## config.mk

```make
export PLATFORM = asap7
export DESIGN_NAME = fetch_stage
export DESIGN_NICKNAME = d
export VERILOG_FILES = /design/src/rtl/fetch_stage.sv
export SDC_FILE = /design/constraint.sdc
export NUM_CORES = 1
export LEC_CHECK = 0
export BUFFER_PORTS_ARGS = -buffer_cell BUFx2_ASAP7_75t_R
export CAP_MARGIN = 20
export CORE_UTILIZATION = 50
export CORNER = TC
export CTS_CLUSTER_SIZE = 24
export DETAILED_ROUTE_END_ITERATION = 16
export HOLD_SLACK_MARGIN = 5.0
export PLACE_DENSITY = 0.88
export SYNTH_ARGS = -nofsm -noshare
export SYNTH_HDL_FRONTEND = slang
export SYNTH_SLANG_ARGS = --single-unit
```

## constraint.sdc

```tcl
# times in ps, capacitances in fF
create_clock -name clk -period 760 [get_ports clk]
set_input_delay 114 -clock clk [delete_from_list [all_inputs] [get_ports clk]]
set_output_delay 114 -clock clk [all_outputs]
set_load 5 [all_outputs]
```

## src/rtl/fetch_stage.sv

```systemverilog
// Instruction fetch stage: owns the PC register and the IF/ID pipeline register.
// Ports: clk/rst, StallF/StallD/FlushD/PCSrcE/PCTargetE hazard+redirect inputs,
//        InstrF from imem, PCF to imem, InstrD/PCD/PCPlus4D/ValidD to decode,
//        MisalignF sticky misaligned-redirect flag.
module fetch_stage #(
    parameter logic [31:0] RESET_PC  = 32'h0000_0000,
    parameter logic [31:0] NOP_INSTR = 32'h0000_0013
) (
    input  logic        clk,
    input  logic        rst,
    input  logic        StallF,
    input  logic        StallD,
    input  logic        FlushD,
    input  logic        PCSrcE,
    input  logic [31:0] PCTargetE,
    input  logic [31:0] InstrF,
    output logic [31:0] PCF,
    output logic [31:0] InstrD,
    output logic [31:0] PCD,
    output logic [31:0] PCPlus4D,
    output logic        ValidD,
    output logic        MisalignF
);

    logic [31:0] pc_q, pc_d;
    logic [31:0] instr_q, instr_d;
    logic [31:0] pcd_q, pcd_d;
    logic [31:0] pcp4d_q, pcp4d_d;
    logic        valid_q, valid_d;
    logic        misalign_q, misalign_d;
    logic [31:0] pc_plus4;

    assign pc_plus4 = pc_q + 32'd4;

    // Redirect beats stall so a taken branch is never dropped.
    always_comb begin
        pc_d       = pc_plus4;
        misalign_d = misalign_q;
        if (PCSrcE) begin
            pc_d = {PCTargetE[31:2], 2'b00};
            if (PCTargetE[1:0] != 2'b00) begin
                misalign_d = 1'b1;
            end
        end else if (StallF) begin
            pc_d = pc_q;
        end
    end

    always_comb begin
        instr_d = instr_q;
        pcd_d   = pcd_q;
        pcp4d_d = pcp4d_q;
        valid_d = valid_q;
        if (FlushD) begin
            instr_d = NOP_INSTR;
            pcd_d   = 32'd0;
            pcp4d_d = 32'd0;
            valid_d = 1'b0;
        end else if (!StallD) begin
            instr_d = InstrF;
            pcd_d   = pc_q;
            pcp4d_d = pc_plus4;
            valid_d = 1'b1;
        end
    end

    always_ff @(posedge clk or posedge rst) begin
        if (rst) begin
            pc_q       <= RESET_PC;
            instr_q    <= NOP_INSTR;
            pcd_q      <= 32'd0;
            pcp4d_q    <= 32'd0;
            valid_q    <= 1'b0;
            misalign_q <= 1'b0;
        end else begin
            pc_q       <= pc_d;
            instr_q    <= instr_d;
            pcd_q      <= pcd_d;
            pcp4d_q    <= pcp4d_d;
            valid_q    <= valid_d;
            misalign_q <= misalign_d;
        end
    end

    assign PCF       = pc_q;
    assign InstrD    = instr_q;
    assign PCD       = pcd_q;
    assign PCPlus4D  = pcp4d_q;
    assign ValidD    = valid_q;
    assign MisalignF = misalign_q;

endmodule

```

### Yosys cells after proc, flatten, opt, wreduce, memory -nomap -nowiden

Cells that the tools add are included.

| word-level totals | value |
|---|---|
| output and inout port bits | 130 |
| word-level logic and storage cells | 21 |
| flip-flop bits (word level) | 130 |

| cells by class | value |
|---|---|
| equality and inequality tests | 2 |
| mux-type cells | 10 |
| reductions and logical operators | 2 |
| $add $sub $neg | 1 |

Operator list:

| cell | count |
|---|---|
| 32-bit 2-to-1 mux | 8 |
| 32-bit by 3-bit adder with 32-bit output, second input constant | 1 |
| 2-bit by 1-bit inequality test with 1-bit output, second input constant | 2 |
| 1-bit 2-to-1 mux | 2 |
| 2-bit AND reduction | 1 |
| 2-bit nonzero test | 1 |

### Longest topological paths before layout

Gate-level depths: netlist of run 1.

| depth | value |
|---|---|
| depth in word-level cells | 3 |
| mapped depth | 8 |
| gate-level depth less buffers | 5 |

### Worst setup path before layout of run 1

No wires, ideal clock.

| timing path | value |
|---|---|
| path kind | register -> register |
| from | register pc_q[5] (netlist: PCF[5]) |
| to | register pcp4d_q[22] (netlist: PCPlus4D[22]) |
| setup time | 8.5 ps |
| period minus slack after synthesis | 324.6 ps |
| data arrival time | 316.1 ps |
| path buffers | 2 |
| setup slack | 435.4 ps |
| stages on the path, launching flop included | 8 |
| cells stage by stage | DFFASRHQNx1 -> OR5x1 -> BUFx6f -> OR4x1 -> BUFx6f -> NOR3x1 -> XNOR2x2 -> OA211x2 |

| between the ends | value |
|---|---|
| cells in the longest elaborated chain, start to end | 3 |

RTL lines:

| element | line | text |
|---|---|---|
| start, declared | 25 | `logic [31:0] pc_q, pc_d;` |
| start signal, assigned | 76 | `pc_q <= pc_d;` |
| 32-bit by 3-bit adder with 32-bit output | 33 | `assign pc_plus4 = pc_q + 32'd4;` |
| 32-bit 2-to-1 mux | 59 | `end else if (!StallD) begin` |
| 32-bit 2-to-1 mux | 54 | `if (FlushD) begin` |
| end signal, assigned | 79 | `pcp4d_q <= pcp4d_d;` |
| end, declared | 28 | `logic [31:0] pcp4d_q, pcp4d_d;` |

No other way between the ends. The select of a mux whose other input is x is not followed.
A chain may end at the register's enable or synchronous reset.

### Worst setup path after layout of run 1

| timing path | value |
|---|---|
| from | register pc_q[2] (netlist: PCF[2]) |
| to | register pc_q[22] (netlist: PCF[22]) |

| between the ends | value |
|---|---|
| cells in the longest elaborated chain, start to end | 3 |

RTL lines:

| element | line | text |
|---|---|---|
| 32-bit by 3-bit adder with 32-bit output | 33 |  |
| 32-bit 2-to-1 mux | 44 | `end else if (StallF) begin` |
| 32-bit 2-to-1 mux | 39 | `if (PCSrcE) begin` |

No other way between the ends. The select of a mux whose other input is x is not followed.

==> results.sh, run 1 <==
export IMPL_status="completed"
export IMPL_antenna_left=0
export IMPL_rsz0062_at_grt="no"
export IMPL_cp_arrival_ps=473
export IMPL_hold_viol=0
export IMPL_critPathKind="flop to flop"
export IMPL_syn_mean_instance_area_um2=0.137
export IMPL_gp_congestion=0.585
export IMPL_ctsHoldBuffers=0
export IMPL_synth_top_area_cell="DFFASRHQNx1"
export IMPL_clock_latency_ps=84
export IMPL_drv_cap=0
export IMPL_yosys_top_cells_area="DFFASRHQNx1, AND2x2, AO21x1"
export IMPL_grt_overflow_total=0
export IMPL_grt_pass1_vias=6796
export IMPL_dp_hpwl_um=1580
export IMPL_nets=1079
export IMPL_ys_ff_latch=125
export IMPL_min_period_over_period=0.539
export IMPL_irDropWorstVdd_mv=1.57
export IMPL_r2r_slack_ps=351
export IMPL_fp_dieH_um=16.0
export IMPL_port_buffer_count=197
export IMPL_die_w_um=16.0
export IMPL_dr_total_vias=7331
export IMPL_synth_common_cells="INVx1, DFFASRHQNx1, AND2x2"
export IMPL_dr_pass1_iters=4
export IMPL_p_leak_nw=84.9
export IMPL_grt_max_degree=87
export IMPL_fill_cells=1015
export IMPL_pin_count=200
export IMPL_path_max_fanout=23
export IMPL_async_flop_share=1.00
export IMPL_die_area_um2=257
export IMPL_coreArea_um2=193
export IMPL_syn2layout_area_growth_pct=24.4
export IMPL_drv_slew=0
export IMPL_tightest_slew_ps=218
export IMPL_clkSlewWorstSetupHoldPaths_ps=15
export IMPL_fmax_mhz=2440
export IMPL_worstHoldPathType="input pin to flop"
export IMPL_synth_area_um2=98.5
export IMPL_cts_sinks=125
export IMPL_synth_seq_area_share=0.481
export IMPL_yosysWarnings=1
export IMPL_ys_types=34
export IMPL_rows=51
export IMPL_cts_buffer_depth=2
export IMPL_endpoint_kind="flop"
export IMPL_start_kind="flop"
export IMPL_n_antenna_cell=0
export IMPL_cts_tree="built"
export IMPL_slew_headroom=0.319
export IMPL_cts_inserted_buffers=17
export IMPL_grt_pass1_wl_um=3460
export IMPL_syn_inst=719
export IMPL_synthFlopType="DFFASRHQNx1"
export IMPL_cts_root_buf="BUFx4"
export IMPL_synth_top_area_share=0.481
export IMPL_drive_gt1_frac=0.410
export IMPL_fin_tns_setup_ps=0
export IMPL_r2r_start="PCF[2]"
export IMPL_finClkSkew_ps=6.00
export IMPL_yosysMostFrequentCell="INVx1"
export IMPL_postCtsSetupBuffers=0
export IMPL_min_delay_start="PCTargetE[15]"
export IMPL_ctsHtreeMaxLevel=4
export IMPL_postLayoutCoreUtil=0.636
export IMPL_pwr_density_cell_nw_per_um2=3990
export IMPL_viasPerCell=6.52
export IMPL_wire_per_inst_um=1.96
export IMPL_wl_um=2200
export IMPL_ctsResizeCount=0
export IMPL_layout_min_cycle_time_ps=409
export IMPL_drtIter0Drc=229
export IMPL_crit_start="PCF[2]"
export IMPL_drc=0
export IMPL_start_util=0.511
export IMPL_grtUsageTotal=0.105
export IMPL_cp_required_ps=823
export IMPL_final_setup_viol_count=0
path summary, 6_finish.rpt:
| path | end | cells after the start |
|---|---|---|
| max | PCF[22] | 5 |
| min | PCF[15] | 2 |
| max reg2reg | PCF[22] | 5 |
| min reg2reg | MisalignF | 2 |
| max in group asynchronous | PCF[18] | 3 |
| min in group asynchronous | InstrD[21] | 2 |
layer usage:
metal | wire length, um | GRT usage
M2 | 776 | 0.242
M3 | 1010 | 0.193
M4 | 309 | 0.0451
M5 | 102 | 0.0377
M6 | 1 | 0
M7 | 0 | 0
kinds of logic (layout without fill, tap and decap cells):
kind of cell    after synthesis  in the layout  synth area share
compound gates              157            157             0.167
flops                       125            125             0.481
xor+xnor                     26             26            0.0431
buf+inv                     186            364             0.103
simple gates                223            223             0.204
other cells                   2            127          0.000888
state kept, by name (all words and copies together), names as in the netlist:
register   count
InstrD        32
MisalignF      1
PCPlus4D      30
PCD           31
ValidD         1
PCF           30
through the flow:
stage	setup slack [ps]	area (um2)	std cells	total power, mW	hold slack, ps
floorplan	167	104	844	0.258	73.2
finish	351	123	1124	0.489	50.3
global route	342	123	1124	0.504	44.4
CTS	354	123	1124	0.491	47.4
detailed placement	333	117	1092	0.286	67.5
global placement	335	117	1092	0.284	67.6
final cells by class:
cell class | count | area, um2 | share of cell area
multi-input cells | 406 | 40.9 | 0.333
inverters | 132 | 5.85 | 0.0477
tie cells | 127 | 5.55 | 0.0453
clock inverters | 8 | 0.642 | 0.00524
flip-flops and latches | 125 | 47.4 | 0.387
clock buffers | 24 | 4.55 | 0.0371
well taps | 102 | 2.97 | 0.0243
repair buffers | 200 | 14.7 | 0.120
critical path, cell delays in order (launching register included):
cell and delay, ps:
DFFASRHQNx1 83, OR5x1 84, OR4x1 115, OR4x1 55, XNOR2x2 30, AO21x1 18
power by group:
group	internal, mW	switching [mW]	total [mW]	leakage (nW)
logic	0.0477	0.0702	0.118	57.3
registers	0.153	0.0117	0.165	20.2
clock network	0.126	0.0803	0.206	7.38
placed cells by master, fill, tap and decap left out, types with 3 or more instances in the layout:
master,count
BUFx2,197
INVx1,129
DFFASRHQNx1,125
TIEHIx1,125
AND2x2,89
AO21x1,69
NAND2x1,43
OA211x2,40
OR3x1,27
XNOR2x2,19
BUFx10,18
AND3x1,17
OR2x2,14
OA21x2,14
OR4x1,14
OAI21x1,14
NOR2x1,9
AO32x1,8
AO221x1,6
XNOR2x1,5
INVx3,5
NOR3x1,4
BUFx8,4
INVx4,3
BUFx3,3
(Power assumes the default switching activity.)
==> inputs of run 2 (changes only) <==
Clock period 760 ps to 390 ps, I/O delays scaled along.
==> results.sh, run 2 (synthesis results as in run 1) <==
export IMPL_status="completed"
export IMPL_power_switching_mw=0.320
export IMPL_drc=0
export IMPL_irDropWorstVdd_mv=3.26
export IMPL_hold_ws_ps=9.68
export IMPL_ctsResizeCount=0
export IMPL_intPower_mw=0.657
export IMPL_grt_overflow_total=0
export IMPL_start_util=0.511
export IMPL_syn2layout_area_growth_pct=26.7
export IMPL_final_common_cell="BUFx2"
export IMPL_rsz0062_at_grt="no"
export IMPL_cts_root_buf="BUFx4"
export IMPL_cts_buffer_depth=2
export IMPL_worstHoldPathType="input pin to flop"
export IMPL_tightest_slew_ps=173
export IMPL_start_kind="flop"
export IMPL_pin_count=200
export IMPL_die_w_um=16.0
export IMPL_crit_slowest_cell="DFFASRHQNx1"
export IMPL_grt_pass1_wl_um=3580
export IMPL_fp_dieH_um=16.0
export IMPL_drv_cap=0
export IMPL_clkSlewWorstSetupHoldPaths_ps=15
export IMPL_fill_cells=1000
export IMPL_path_delay_family="simple AND/OR/NAND/NOR gates"
export IMPL_final_setup_viol_count=0
export IMPL_wire_per_inst_um=2.02
export IMPL_viasPerCell=6.62
export IMPL_path_cells="OR5x1 -> OR4x1 -> BUFx3 -> OR4x1 -> XNOR2x2 -> AO21x1"
export IMPL_fin_tns_setup_ps=0
export IMPL_cpMostUsedCell="OR4x1"
export IMPL_endpoint_kind="flop"
export IMPL_p_clk_frac=0.428
export IMPL_p_leak_nw=87.8
export IMPL_gp_congestion=0.589
export IMPL_drtIter0Drc=213
export IMPL_critPathKind="flop to flop"
export IMPL_pre_cts_ws_ps=53.8
export IMPL_grtUsageTotal=0.108
export IMPL_p_seq_frac=0.327
export IMPL_cts_sinks=125
export IMPL_coreArea_um2=193
export IMPL_wl_um=2320
export IMPL_dpl_cell_count=1103
export IMPL_die_area_um2=257
export IMPL_ctsHoldBuffers=11
export IMPL_nets=1102
export IMPL_fmax_mhz=2930
export IMPL_critPathMaxStageDelay_ps=78
export IMPL_cp_arrival_ps=404
export IMPL_path_max_fanout=23
export IMPL_clock_latency_ps=84
export IMPL_cts_inserted_buffers=17
export IMPL_combPwrFrac=0.244
export IMPL_layout_common_cells="BUFx2, INVx1, DFFASRHQNx1, TIEHIx1, AND2x2"
export IMPL_postCtsSetupBuffers=0
export IMPL_finClkSkew_ps=5.71
export IMPL_hold_viol=0
export IMPL_largest_reg_flops=32
export IMPL_p_sw_frac=0.328
export IMPL_layout_min_cycle_time_ps=341
export IMPL_drv_slew=0
export IMPL_cts_tree="built"
export IMPL_cp_required_ps=453
export IMPL_drive_gt1_frac=0.423
export IMPL_setup_ws_ps=49.1
export IMPL_grt_pass1_vias=6854
export IMPL_slew_headroom=0.460
export IMPL_pwr_density_cell_nw_per_um2=7830
export IMPL_dp_hpwl_um=1670
export IMPL_min_period_over_period=0.874
export IMPL_ctsHtreeMaxLevel=4
export IMPL_path_buf_inv=1
export IMPL_grt_max_degree=69
export IMPL_antenna_left=0
export IMPL_dr_pass1_iters=4
export IMPL_fin_cells=1147
export IMPL_port_buffer_count=197
export IMPL_dr_total_vias=7594
export IMPL_rows=51
export IMPL_n_antenna_cell=0
## run 2: cell types whose count changed in the layout (fill, tap and decap cells not counted)
| cell | delta |
|---|---|
| INVx3 | -2 |
| INVx4 | +2 |
| INVx5 | -1 |
| BUFx2 | +11 |
| BUFx3 | +8 |
| BUFx6f | +2 |
| BUFx8 | +1 |
| BUFx10 | +2 |
## run 2: metal layers
layer | vias up | wire, um | share of wire | track usage
M1 | 2788 | - | - | -
M4 | 107 | 324 | 0.14 | 0.0426
M3 | 652 | 1090 | 0.47 | 0.203
M5 | 0 | 85 | 0.037 | 0.0322
M6 | 0 | 0 | 0 | 0
M7 | - | 0 | 0 | 0
M2 | 4047 | 820 | 0.35 | 0.255
## run 2: area by class of cell
cell class | count | area (um2) | area share
inverter | 132 | 5.85 | 0.0468
timing repair buffer | 223 | 16.8 | 0.134
clock buffer | 25 | 4.86 | 0.0389
multi-input combinational | 406 | 40.9 | 0.327
clock inverter | 7 | 0.569 | 0.00456
tap | 102 | 2.97 | 0.0238
tie | 127 | 5.55 | 0.0445
sequential | 125 | 47.4 | 0.380
## run 2: path summary, 6_finish.rpt
check / from / to / slack (ps) / depth (start not counted)
max reg2reg: PCF[5] / PCF[22] / 49 / 6
min: PCTargetE[16] / PCF[16] / 10 / 3
max: PCF[5] / PCF[22] / 49 / 6
min reg2reg: PCPlus4D[23] / PCPlus4D[23] / 69 / 2
min in group asynchronous: rst / InstrD[31] / 25 / 3
max in group asynchronous: rst / PCD[6] / 243 / 4
## run 2: metrics by stage
step / power (mW) / util / area, um2
finish: 0.977 / 0.648 / 125
floorplan: 0.502 / - / 104
detailed placement: 0.560 / 0.615 / 119
global route: 1.00 / 0.648 / 125
global placement: 0.558 / 0.615 / 119
CTS: 0.980 / 0.648 / 125
## run 2: power by group through the flow
| stage | sequential, mW | clock, mW | combinational, mW |
|---|---|---|---|
| after global routing | 0.321 | 0.434 | 0.249 |
| after detailed placement | 0.325 | 0 | 0.236 |
| after global placement | 0.324 | 0 | 0.234 |
| after CTS | 0.320 | 0.422 | 0.239 |
| after floorplan | 0.321 | 0 | 0.181 |
| final | 0.320 | 0.419 | 0.239 |
## run 2: worst min-delay path, stage by stage
cell	delay (ps)
BUFx2	14
AND2x2	17
AO21x1	17
==> inputs of run 3 (changes only) <==
Settings changed: ABC_AREA set to 1.
==> results.sh, run 3 <==
export IMPL_layout_min_cycle_time_ps=293
export IMPL_coreArea_um2=183
export IMPL_ctsResizeCount=0
export IMPL_grt_overflow_total=0
export IMPL_slew_headroom=0.314
export IMPL_synth_area_um2=92.4
export IMPL_ys_types=27
export IMPL_fp_dieH_um=15.6
export IMPL_min_period_over_period=0.751
export IMPL_ys_ff_latch=125
export IMPL_r2r_slack_ps=102
export IMPL_syn_inst=606
export IMPL_syn_mean_instance_area_um2=0.152
export IMPL_fmax_mhz=3410
export IMPL_wire_per_inst_um=1.98
export IMPL_synthFlopType="DFFASRHQNx1"
export IMPL_rsz0062_at_grt="no"
export IMPL_final_common_cell="BUFx2"
export IMPL_path_delay_family="flip-flops"
export IMPL_drive_gt1_frac=0.339
export IMPL_cts_sinks=125
export IMPL_drtIter0Drc=176
export IMPL_drv_slew=0
export IMPL_pwr_density_cell_nw_per_um2=7650
export IMPL_start_kind="flop"
export IMPL_die_w_um=15.6
export IMPL_largest_reg_flops=32
export IMPL_nets=1051
export IMPL_grt_pass1_wl_um=3410
export IMPL_m2Wirelength_um=787
export IMPL_fin_tns_setup_ps=0
export IMPL_setup_ws_ps=96.9
export IMPL_ff_latch_area_um2=47.4
export IMPL_cp_required_ps=332
export IMPL_pre_cts_ws_ps=81.4
export IMPL_yosysWarnings=1
export IMPL_path_cells="INVx1 -> BUFx2"
export IMPL_die_area_um2=243
export IMPL_start_util=0.505
export IMPL_hold_end="InstrD[30]"
export IMPL_gp_congestion=0.586
export IMPL_cts_root_buf="BUFx4"
export IMPL_endpoint_kind="output pin"
export IMPL_irDropWorstVdd_mv=2.89
export IMPL_hold_viol=0
export IMPL_multiInputGateArea_um2=36.5
export IMPL_final_setup_viol_count=0
export IMPL_synth_common_cells="INVx1, DFFASRHQNx1, AO22x1"
export IMPL_path_max_fanout=4
export IMPL_synth_top_area_cell="DFFASRHQNx1"
export IMPL_cts_tree="built"
export IMPL_grtUsageTotal=0.109
export IMPL_clkSlewWorstSetupHoldPaths_ps=16
export IMPL_cts_buffer_depth=2
export IMPL_layout_common_cells="BUFx2, INVx1, DFFASRHQNx1, TIEHIx1, AO22x1"
export IMPL_r2r_start="PCF[2]"
export IMPL_dp_hpwl_um=1540
export IMPL_syn2layout_area_growth_pct=33.0
export IMPL_port_buffer_count=197
export IMPL_finClkSkew_ps=6.36
export IMPL_critPathKind="flop to output pin"
export IMPL_worstReg2RegEnd="PCPlus4D[17]"
export IMPL_grt_max_degree=81
export IMPL_reg2regPathDepth=6
export IMPL_drv_cap=0
export IMPL_yosys_top_cells_area="DFFASRHQNx1, AO22x1, OAI21x1"
export IMPL_viasPerCell=6.51
export IMPL_cts_inserted_buffers=17
export IMPL_synth_top_area_share=0.513
export IMPL_pin_count=200
export IMPL_async_flop_share=1.00
export IMPL_cp_arrival_ps=235
export IMPL_worstHoldPathType="input pin to flop"
export IMPL_antenna_left=0
export IMPL_grt_pass1_vias=6579
export IMPL_p_leak_nw=78.2
export IMPL_hold_path_depth=3
export IMPL_dr_pass1_iters=4
export IMPL_fill_cells=914
export IMPL_synth_seq_area_share=0.513
export IMPL_tightest_slew_ps=220
export IMPL_status="completed"
export IMPL_min_delay_start="InstrF[30]"
export IMPL_path_buf_inv=2
export IMPL_yosysMostFrequentCell="INVx1"
export IMPL_wl_m3_um=1030
export IMPL_clock_latency_ps=85
export IMPL_n_antenna_cell=0
export IMPL_drc=0
export IMPL_critPathMaxStageDelay_ps=77
export IMPL_crit_slowest_cell="DFFASRHQNx1"
export IMPL_wl_um=2160
export IMPL_dr_wl_m4_um=255
export IMPL_rows=50
export IMPL_dr_total_vias=7125
export IMPL_ctsHtreeMaxLevel=4
run 3: area by class of cell:
type	count	area share
clock inverter	14	0.0112
sequential	125	0.386
timing repair buffer	264	0.159
inverter	134	0.0484
clock buffer	18	0.0291
multi-input combinational	312	0.297
tap	100	0.0237
tie	127	0.0452
run 3: tightest hold or removal path: cells and delay by family:
family	cells	cell delay, ps
buffers and inverters	2	32
AOI/OAI and AO/OA	1	20
run 3: worst max path at each step:
stage          depth (start not counted)        end  startpoint  slack, ps
6_report                               2    PCF[11]     PCF[11]         97
5_1_grt                                2    PCF[11]     PCF[11]         87
4_1_cts                                2    PCF[23]     PCF[23]         96
3_5_place_dp                           5    PCF[27]      PCSrcE         81
3_3_place_gp                           5    PCF[23]      PCSrcE         84
2_1_floorplan                          1  InstrD[0]         rst         91
run 3: logic make-up after synthesis:
| family | after synthesis | synth area share |
|---|---|---|
| buf+inv | 167 | 0.0905 |
| flops | 125 | 0.513 |
| simple gates | 126 | 0.130 |
| xor+xnor | 17 | 0.0297 |
| other cells | 2 | 0.000947 |
| compound gates | 169 | 0.236 |
run 3: per-stage QoR:
| step | utilization | std cells | instance area, um2 | power, mW | hold slack [ps] |
|---|---|---|---|---|---|
| after floorplan | - | 731 | 97.8 | 0.484 | 53.6 |
| after global placement | 0.620 | 1002 | 113 | 0.542 | 56.0 |
| after detailed placement | 0.620 | 1002 | 113 | 0.544 | 56.4 |
| after CTS | 0.671 | 1093 | 123 | 0.941 | 7.76 |
| after global routing | 0.671 | 1094 | 123 | 0.969 | 5.82 |
| final | 0.671 | 1094 | 123 | 0.940 | 11.1 |
run 3: where the power goes:
group / internal (mW) / switching [mW] / leakage (nW)
logic: 0.0798 / 0.153 / 51.3
clock network: 0.210 / 0.180 / 7.03
registers: 0.296 / 0.0215 / 19.9
run 3: what timing repair did:
item	CTS	global route
hold endpoints to repair	57	16
setup buffers	0	0
hold buffers	59	1
run 3: per-layer routing:
metal / vias to the layer above / track usage / part of all wire
M7: - / 0 / 0
M6: 0 / 0 / 0
M5: 0 / 0.0345 / 0.042
M4: 107 / 0.0394 / 0.12
M3: 544 / 0.212 / 0.48
M2: 3901 / 0.254 / 0.36
M1: 2573 / - / -
